==> src/rtl/check_node_sort_ctrl_pkg.sv <==
// Shared types for the check-node sorted-message list controller.
// Cell field widths are fixed here; the controller's Width/Sym_Width defaults track them.
package check_node_sort_ctrl_pkg;

  localparam int CELL_DATA_W = 6;
  localparam int CELL_SYM_W  = 6;

  typedef enum logic [1:0] {
    ST_IDLE,
    ST_FILL,
    ST_DRAIN
  } state_t;

  localparam logic [CELL_DATA_W-1:0] EMPTY_VAL = '1;

  typedef struct packed {
    logic                   vld;
    logic [CELL_DATA_W-1:0] data;
    logic [CELL_SYM_W-1:0]  sym;
  } cell_t;

  localparam cell_t EMPTY_CELL = '{vld: 1'b0, data: EMPTY_VAL, sym: '0};

endpackage

==> src/rtl/check_node_sort_ctrl_cmp.sv <==
// Per-cell reliability comparator: flags an input strictly more reliable than the stored cell.
module Comparer_for_CheckNode #(
  parameter int Width = 5
) (
  input  logic [Width:0] Cell_Data,
  input  logic [Width:0] Input_Data,
  output logic           lt
);

  assign lt = (Input_Data < Cell_Data);

endmodule

==> src/rtl/check_node_sort_ctrl.sv <==
// Sorted insertion list for check-node messages: keeps the Depth most reliable
// (reliability, symbol) pairs of a frame in ascending order, then streams them out.
module check_node_sort_ctrl
  import check_node_sort_ctrl_pkg::*;
#(
  parameter int Width     = CELL_DATA_W - 1,
  parameter int Sym_Width = CELL_SYM_W,
  parameter int Depth     = 8
) (
  input  logic                 clk,
  input  logic                 rst,
  input  logic                 start,
  input  logic                 in_valid,
  output logic                 in_ready,
  input  logic [Width:0]       in_data,
  input  logic [Sym_Width-1:0] in_sym,
  input  logic                 in_last,
  output logic                 out_valid,
  input  logic                 out_ready,
  output logic [Width:0]       out_data,
  output logic [Sym_Width-1:0] out_sym,
  output logic                 out_last,
  output logic                 busy
);

  localparam int CW = $clog2(Depth + 1);

  state_t          state_q;
  cell_t           cells_q   [Depth];
  cell_t           cells_ins [Depth];
  cell_t           new_cell;
  logic [CW-1:0]   count_q;
  logic [CW-1:0]   count_ins;
  logic [Depth-1:0] cmp_lt;
  logic [Depth-1:0] lt;
  logic            ins_hit;

  assign in_ready = (state_q == ST_FILL);
  assign busy     = (state_q != ST_IDLE);
  assign new_cell = '{vld: 1'b1, data: in_data, sym: in_sym};

  for (genvar g = 0; g < Depth; g++) begin : g_cmp
    Comparer_for_CheckNode #(.Width(Width)) u_cmp (
      .Cell_Data  (cells_q[g].data),
      .Input_Data (in_data),
      .lt         (cmp_lt[g])
    );
    assign lt[g] = !cells_q[g].vld || cmp_lt[g];
  end

  assign ins_hit   = |lt;
  assign count_ins = (ins_hit && count_q != CW'(Depth)) ? count_q + 1'b1 : count_q;

  // Cells above the first raised lt keep their place, the first one takes the
  // input, and everything below it moves down one slot (old tail falls off).
  always_comb begin
    logic below;
    cells_ins[0] = lt[0] ? new_cell : cells_q[0];
    below        = lt[0];
    for (int k = 1; k < Depth; k++) begin
      cells_ins[k] = below ? cells_q[k-1] : (lt[k] ? new_cell : cells_q[k]);
      below        = below | lt[k];
    end
  end

  always_ff @(posedge clk or posedge rst) begin
    if (rst) begin
      state_q   <= ST_IDLE;
      count_q   <= '0;
      out_valid <= 1'b0;
      out_data  <= '0;
      out_sym   <= '0;
      out_last  <= 1'b0;
      for (int k = 0; k < Depth; k++) cells_q[k] <= EMPTY_CELL;
    end else begin
      case (state_q)
        ST_IDLE: begin
          if (start) begin
            state_q <= ST_FILL;
            count_q <= '0;
            for (int k = 0; k < Depth; k++) cells_q[k] <= EMPTY_CELL;
          end
        end
        ST_FILL: begin
          if (in_valid) begin
            for (int k = 0; k < Depth; k++) cells_q[k] <= cells_ins[k];
            count_q <= count_ins;
            if (in_last) begin
              state_q   <= ST_DRAIN;
              out_valid <= 1'b1;
              out_data  <= cells_ins[0].data;
              out_sym   <= cells_ins[0].sym;
              out_last  <= (count_ins == CW'(1));
            end
          end
        end
        ST_DRAIN: begin
          if (out_ready) begin
            if (out_last) begin
              state_q   <= ST_IDLE;
              out_valid <= 1'b0;
              out_data  <= '0;
              out_sym   <= '0;
              out_last  <= 1'b0;
            end else begin
              for (int k = 0; k < Depth - 1; k++) cells_q[k] <= cells_q[k+1];
              cells_q[Depth-1] <= EMPTY_CELL;
              count_q  <= count_q - 1'b1;
              out_data <= cells_q[1].data;
              out_sym  <= cells_q[1].sym;
              out_last <= (count_q == CW'(2));
            end
          end
        end
        default: state_q <= ST_IDLE;
      endcase
    end
  end

endmodule
==> config.mk <==
export PLATFORM = ihp-sg13g2
export DESIGN_NAME = check_node_sort_ctrl
export DESIGN_NICKNAME = d
export VERILOG_FILES = /design/src/rtl/check_node_sort_ctrl_pkg.sv /design/src/rtl/check_node_sort_ctrl_cmp.sv /design/src/rtl/check_node_sort_ctrl.sv
export SDC_FILE = /design/constraint.sdc
export NUM_CORES = 1
export LEC_CHECK = 0
export ABC_CLOCK_PERIOD_IN_PS = 2400
export BUFFER_PORTS_ARGS = -buffer_cell sg13g2_buf_4
export CAP_MARGIN = 0
export CORE_MARGIN = 20
export CORE_UTILIZATION = 47
export DETAILED_ROUTE_END_ITERATION = 12
export GPL_TIMING_DRIVEN = 1
export MAX_ROUTING_LAYER = Metal4
export PLACE_DENSITY = 0.67
export SETUP_SLACK_MARGIN = 0.5
export SLEW_MARGIN = 30
export SYNTH_ARGS = -nofsm -noshare
export SYNTH_HDL_FRONTEND = slang
export SYNTH_HIERARCHICAL = 1
export SYNTH_SLANG_ARGS = --single-unit
export TNS_END_PERCENT = 100
==> constraint.sdc <==
create_clock -name clk -period 2.4 [get_ports clk]
set_clock_uncertainty 0.15 [all_clocks]
set_input_delay 0 -clock clk [delete_from_list [all_inputs] [get_ports clk]]
set_output_delay 0 -clock clk [all_outputs]
set_load 0.01 [all_outputs]
==> metrics.yaml, run 1 <==
status: "finished with violations"
violations: "max-fanout violations"
powerDensity_nw_per_um2: 632
portBuffers: 33
numCtsBuffers: 49
peakVddDrop_v: 0.00849
synth_cell_types: 35
rsz0062_at_grt: "true"
drv_cap: 0
r2r_slack_ps: 410
io_pins: 34
worstPathMaxFanout: 4
hold_path.class: "in -> reg"
clk_latency_ps: 380
num_tap_cells: 0
cts_num_sinks: 124
worst_pin_slew_ps: 405
grt_max_degree: 17
route.vias.total: 7844
syn-cell-area_sq_um: 14700
start_kind: "register"
rows: 46
viasPerCell: 6.65
first_pass_iters: 5
r2r-start: "cells_q[73]$_DFFE_PP1P_"
wl_metal2_um: 16500
yosysSeqAreaShare_pct: 41.3
antenna_found_initial: 0
ant_nets: 0
finalSetupTns_ps: 0
avgSynthCellArea_sq_um: 15.1
first_global_vias: 7761
dieArea_sq_um: 47100
end_kind: "register"
final_max_slew_viol_count: 0
h-tree-depth: 5
wl_metal4_um: 1530
r2r-end: "cells_q[62]$_DFFE_PP1P_"
drive_above_1_share_pct: 18.1
grt_pass1_wl_um: 50600
area_growth_pct: 24.4
hold_path_depth: 5
wl_per_cell_um: 27.6
clk_pin_slew_worst_paths_ps: 30
core_area_sq_um: 30700
period_share_pct: 82.8
clockBufferDepth: 3
synth-main-ff-cell: "dfrbpq_1"
timing_hold_violations_final: 0
worst_r2r_path_depth: 17
root_buffer: "buf_8"
drtIter0Drc: 480
synth_comb_area_leader: "compound AO/OA/AOI/OAI gates"
maxSlewHeadroom_pct: 83.8
fin_nets: 1196
path_class: "reg -> reg"
hold_start: "in_data[3]"
min_period_ps: 1990
synth_compound_area_share_pct: 22.9
wl_um: 32500
synth_warnings: 11
synthSimpleGateAreaFrac_pct: 13.7
finalSetupViolCount: 0
cts_tree: "built"
die_y_um: 217
route.detailed.drc: 0
dp_hpwl_um: 23400
start_util_pct: 47.9
gr-usage-all-layers_pct: 12.5
antenna_cells: 0
die_w_um: 217
min_to: "cells_q[22]$_DFFE_PP1P_"
drv_fanout: 1
synth_cells: 975
cp.arrival_ps: 2080
synth_nets: 993
max_freq_ghz: 0.503
synth_xor_area_share_pct: 0.888
utilization_pct: 59.6
gr-total-overflow: 0
gp_congestion: 0.616
leakage_nw: 915
muxShareOfSynthArea_pct: 11.7
wl_metal3_um: 14500
synth-seq-cells: 124
cp.required_ps: 2490
cell usage in the layout, fill, tap and decap left out, types with 12 or more instances in the layout:
master | Yosys | final
a21o_1 | 28 | 28
dlygate4sd3_1 | 0 | 20
nor3_1 | 22 | 17
buf_4 | 13 | 43
a21oi_1 | 90 | 77
nand2_1 | 56 | 42
nand3_1 | 12 | 12
dfrbpq_1 | 124 | 120
nor2_1 | 60 | 55
nand2_2 | 1 | 15
a21oi_2 | 0 | 13
o21ai_1 | 84 | 84
inv_1 | 102 | 94
buf_8 | 2 | 50
buf_16 | 0 | 18
mux2_1 | 95 | 95
a221oi_1 | 43 | 43
a22oi_1 | 75 | 75
buf_2 | 30 | 29
nand2b_1 | 34 | 30
buf_1 | 44 | 130
worst max-delay path, cell delays in order, from the launching register on:
cell      delay (ps)
dfrbpq_1         190
inv_1             70
nand2b_1         110
o21ai_1          120
a22oi_1          110
a221oi_1         110
nor3_1            70
nor2b_2           80
nand3_1          140
buf_1            100
buf_1             70
buf_1             60
buf_1             60
buf_1             70
buf_1             70
mux2_1           120
a22oi_1           90
a21oi_1           80
where the power goes:
| part | internal (mW) | switching, mW |
|---|---|---|
| Combinational | 1.97 | 2.19 |
| Sequential | 4.13 | 0.476 |
| Clock | 1.98 | 0.826 |
flip-flops by register name (all words and copies together), names as in the netlist:
register / count
state_q: 2
out_last: 1
out_sym: 6
count_q: 4
cells_q: 104
out_valid: 1
out_data: 6
per-layer routing:
metal | GRT usage (%) | vias to the layer above | part of all wire, %
Metal1 | - | 3955 | -
Metal2 | 21.9 | 3629 | 51
Metal3 | 14.7 | 260 | 45
Metal4 | 0.224 | 0 | 4.7
Metal5 | - | - | 0
cell type report:
type	instances	area (sq um)
clock buffers	49	1500
flip-flops and latches	124	6080
inverters	103	595
clock inverters	4	21.8
repair buffers	241	2650
fillers	1597	12400
multi-input cells	659	7460
cell usage after synthesis, types with 22 or more instances:
cell	n	area (sq um)
a22oi_1	75	814
buf_2	30	272
nand2b_1	34	308
a21oi_1	90	816
o21ai_1	84	762
nor2_1	60	435
inv_1	102	555
a21o_1	28	356
nor3_1	22	200
dfrbpq_1	124	6070
nand2_1	56	406
a221oi_1	43	624
mux2_1	95	1720
buf_1	44	319
stage by stage:
step	hold WS [ps]	setup slack [ps]	power, mW	cell area (sq um)	std cells
CTS	3.34	478	11.1	17600	1153
floorplan	-21.8	549	7.21	14700	975
detailed placement	61.1	188	8.13	15300	1044
global placement	61.1	256	8.05	15300	1044
finish	40.1	414	11.6	18300	1180
global route	52.1	261	12.2	18300	1180
logic make-up (layout without fill, tap and decap cells):
logic type                count (synthesis)  in the layout
DFF                                     124            124
AOI/OAI and AO/OA                       320            320
buffers and inverters                   192            397
xor gates and xnor gates                  9              9
and+or+nand+nor                         235            235
muxes                                    95             95
worst max-delay path by stage:
stage	start	endpoint	slack, ps
6_report	cells_q[73]$_DFFE_PP1P_	cells_q[62]$_DFFE_PP1P_	410
4_1_cts	cells_q[99]$_DFFE_PP1P_	cells_q[1]$_DFFE_PP0P_	480
3_5_place_dp	cells_q[99]$_DFFE_PP1P_	count_q[2]$_DFFE_PP0P_	190
5_1_grt	cells_q[99]$_DFFE_PP1P_	cells_q[62]$_DFFE_PP1P_	260
3_3_place_gp	cells_q[99]$_DFFE_PP1P_	count_q[2]$_DFFE_PP0P_	260
2_1_floorplan	cells_q[47]$_DFFE_PP1P_	cells_q[0]$_DFFE_PP0P_	550
repair_timing:
item | CTS | global route
pin swaps | 28 | 54
hold buffers | 20 | 0
setup endpoints to repair | 81 | 106
setup buffers | 36 | 27
gates resized for setup | 55 | 97
hold endpoints to repair | 83 | 0
Note: power is estimated with default switching activity, not from simulation.
==> run 2: changes to the inputs <==
ABC_CLOCK_PERIOD_IN_PS = 1600   (was 2400)
clock period = 1.6 ns   (was 2.4 ns; I/O delays follow)
==> metrics.yaml, run 2 (synthesis results as in run 1) <==
status: "finished with violations"
violations: "max-fanout violations, negative setup slack"
clk_pin_slew_worst_paths_ps: 20  # about the same
max_freq_ghz: 0.507  # +0.72%
cts_tree: "built"
switchingPower_mw: 5.69  # +63%
cp.arrival_ps: 2070  # about the same
p_seq_share_pct: 35.8  # -4.0 points
drtIter0Drc: 433  # -9.8%
root_buffer: "buf_8"
wl_um: 36200  # +11%
rows: 46  # unchanged
largestRegisters: "cells_q: 104 flops, out_data: 6 flops, out_sym: 6 flops"
timing.final.ws_setup_ps: -372  # -786 ps
final_cells: 1320  # +12%
cp.required_ps: 1700  # -790 ps
hold_path.class: "in -> reg"
leakage_nw: 829  # -9.4%
area_growth_pct: 37.6
grt_pass1_wl_um: 54300  # +7.3%
drv_cap: 0  # unchanged
power_frac_comb_pct: 42.0  # +6.1 points
finalPower_mw: 18.9  # +64%
wl_metal3_um: 16200  # +12%
die_w_um: 217  # unchanged
switching_share_pct: 30.1  # -0.087 points
route.vias.total: 8443  # +7.6%
period_share_pct: 123  # +40 points
clock_power_share_pct: 22.2  # -2.0 points
core_area_sq_um: 30700  # unchanged
end_kind: "register"
wl_per_cell_um: 27.4  # -0.56%
maxSlewHeadroom_pct: 86.1  # +2.3 points
h-tree-depth: 5  # unchanged
drv_fanout: 1  # unchanged
r2r_slack_ps: -370  # -790 ps
start_util_pct: 47.9  # unchanged
die_y_um: 217  # unchanged
worstPathMaxFanout: 5  # +1
rsz0062_at_grt: "true"
final_max_slew_viol_count: 0  # unchanged
final_cell_mix: "buf_1 (216), dfrbpq_1 (117), inv_1 (97), mux2_1 (95), o21ai_1 (84)"
p_int_mw: 13.2  # +64%
antenna_found_initial: 0  # unchanged
timing_hold_violations_final: 0  # unchanged
finalSetupViolCount: 117  # +117
worst_pin_slew_ps: 348  # -56.6 ps
dieArea_sq_um: 47100  # unchanged
io_pins: 34  # unchanged
gp_congestion: 0.616  # about the same
peakVddDrop_v: 0.0113  # +33%
wl_metal4_um: 1660  # +8.2%
clockBufferDepth: 3  # unchanged
start_kind: "register"
grt_max_degree: 17  # unchanged
clk_latency_ps: 370  # about the same
dp_cells: 1210  # +16%
path_class: "reg -> reg"
gr-usage-all-layers_pct: 13.6  # +1.1 points
portBuffers: 33  # unchanged
drive_above_1_share_pct: 22.2  # +4.1 points
final_common_cell: "buf_1"
first_global_vias: 8192  # +5.6%
finalSetupTns_ps: -27080  # -27080 ps
gr-total-overflow: 0  # unchanged
route.detailed.drc: 0  # unchanged
first_pass_iters: 5  # unchanged
fin_nets: 1333  # +11%
antenna_cells: 0  # unchanged
wl_metal2_um: 18300  # +11%
dp_hpwl_um: 26700  # +14%
min_period_ps: 1970  # -14.2 ps
cts_num_sinks: 124  # unchanged
largest_register_ffs: 104  # unchanged
viasPerCell: 6.40  # -3.8%
numCtsBuffers: 49  # unchanged
powerDensity_nw_per_um2: 935  # +48%
pre_cts_ws_ps: -338  # -526 ps
num_tap_cells: 0  # unchanged
top_register: "cells_q"
ant_nets: 0  # unchanged
## run 2: worst max-delay path: stages (launching register included)
cell	delay, ps
dfrbpq_2	180
inv_2	30
nand2b_1	100
o21ai_1	110
a22oi_1	110
a221oi_1	110
nor3_1	60
nand2b_1	90
buf_1	100
or4_1	230
or2_1	150
buf_4	110
o21ai_1	160
a21o_1	150
## run 2: power groups by stage
stage / combinational (mW) / sequential [mW] / clock (mW)
floorplan: 4.68 / 6.69 / 0
global placement: 6.66 / 6.75 / 0
detailed placement: 6.80 / 6.78 / 0
CTS: 7.12 / 6.76 / 4.22
global route: 8.57 / 6.89 / 4.41
finish: 7.94 / 6.78 / 4.21
## run 2: final cells by class
cell class	count	area, sq um
multi-input cells	659	7570
fillers	1500	10500
repair buffers	378	4440
clock buffers	52	1530
flip-flops and latches	124	6090
inverters	103	601
clock inverters	4	21.8
## run 2: path summary, 6_finish.rpt
check                                          end  depth (start not counted)               startpoint
max                         cells_q[5]$_DFFE_PP0P_                         13  cells_q[47]$_DFFE_PP1P_
min                        cells_q[74]$_DFFE_PP1P_                          5               in_data[3]
max reg2reg                 cells_q[5]$_DFFE_PP0P_                         13  cells_q[47]$_DFFE_PP1P_
min reg2reg                out_data[0]$_DFFE_PP0P_                          2  out_data[0]$_DFFE_PP0P_
max in group asynchronous  cells_q[97]$_DFFE_PP1P_                          6                      rst
min in group asynchronous  cells_q[64]$_DFFE_PP0P_                          4                      rst
## run 2: what timing repair did
action	CTS	global route
endpoints found under the hold margin	123	9
setup endpoints to repair	124	123
hold buffers	18	1
pin swaps	40	50
gates cloned	0	0
resized for setup	47	69
setup buffers	5	30
## run 2: through the flow
stage | util, % | hold slack [ps] | area (sq um)
after detailed placement | 56.5 | 59.5 | 17400
after global routing | 65.9 | 38.8 | 20200
after CTS | 63.5 | -203 | 19500
final | 65.9 | 25.8 | 20200
after floorplan | - | -21.8 | 15300
after global placement | 56.5 | 55.9 | 17400
## run 2: layer usage
metal,up-vias,global-route usage (%),part of all wire (%)
Metal1,4233,-,-
Metal2,3950,23.6,51
Metal3,260,16.3,45
Metal4,0,0.280,4.6
Metal5,-,-,0
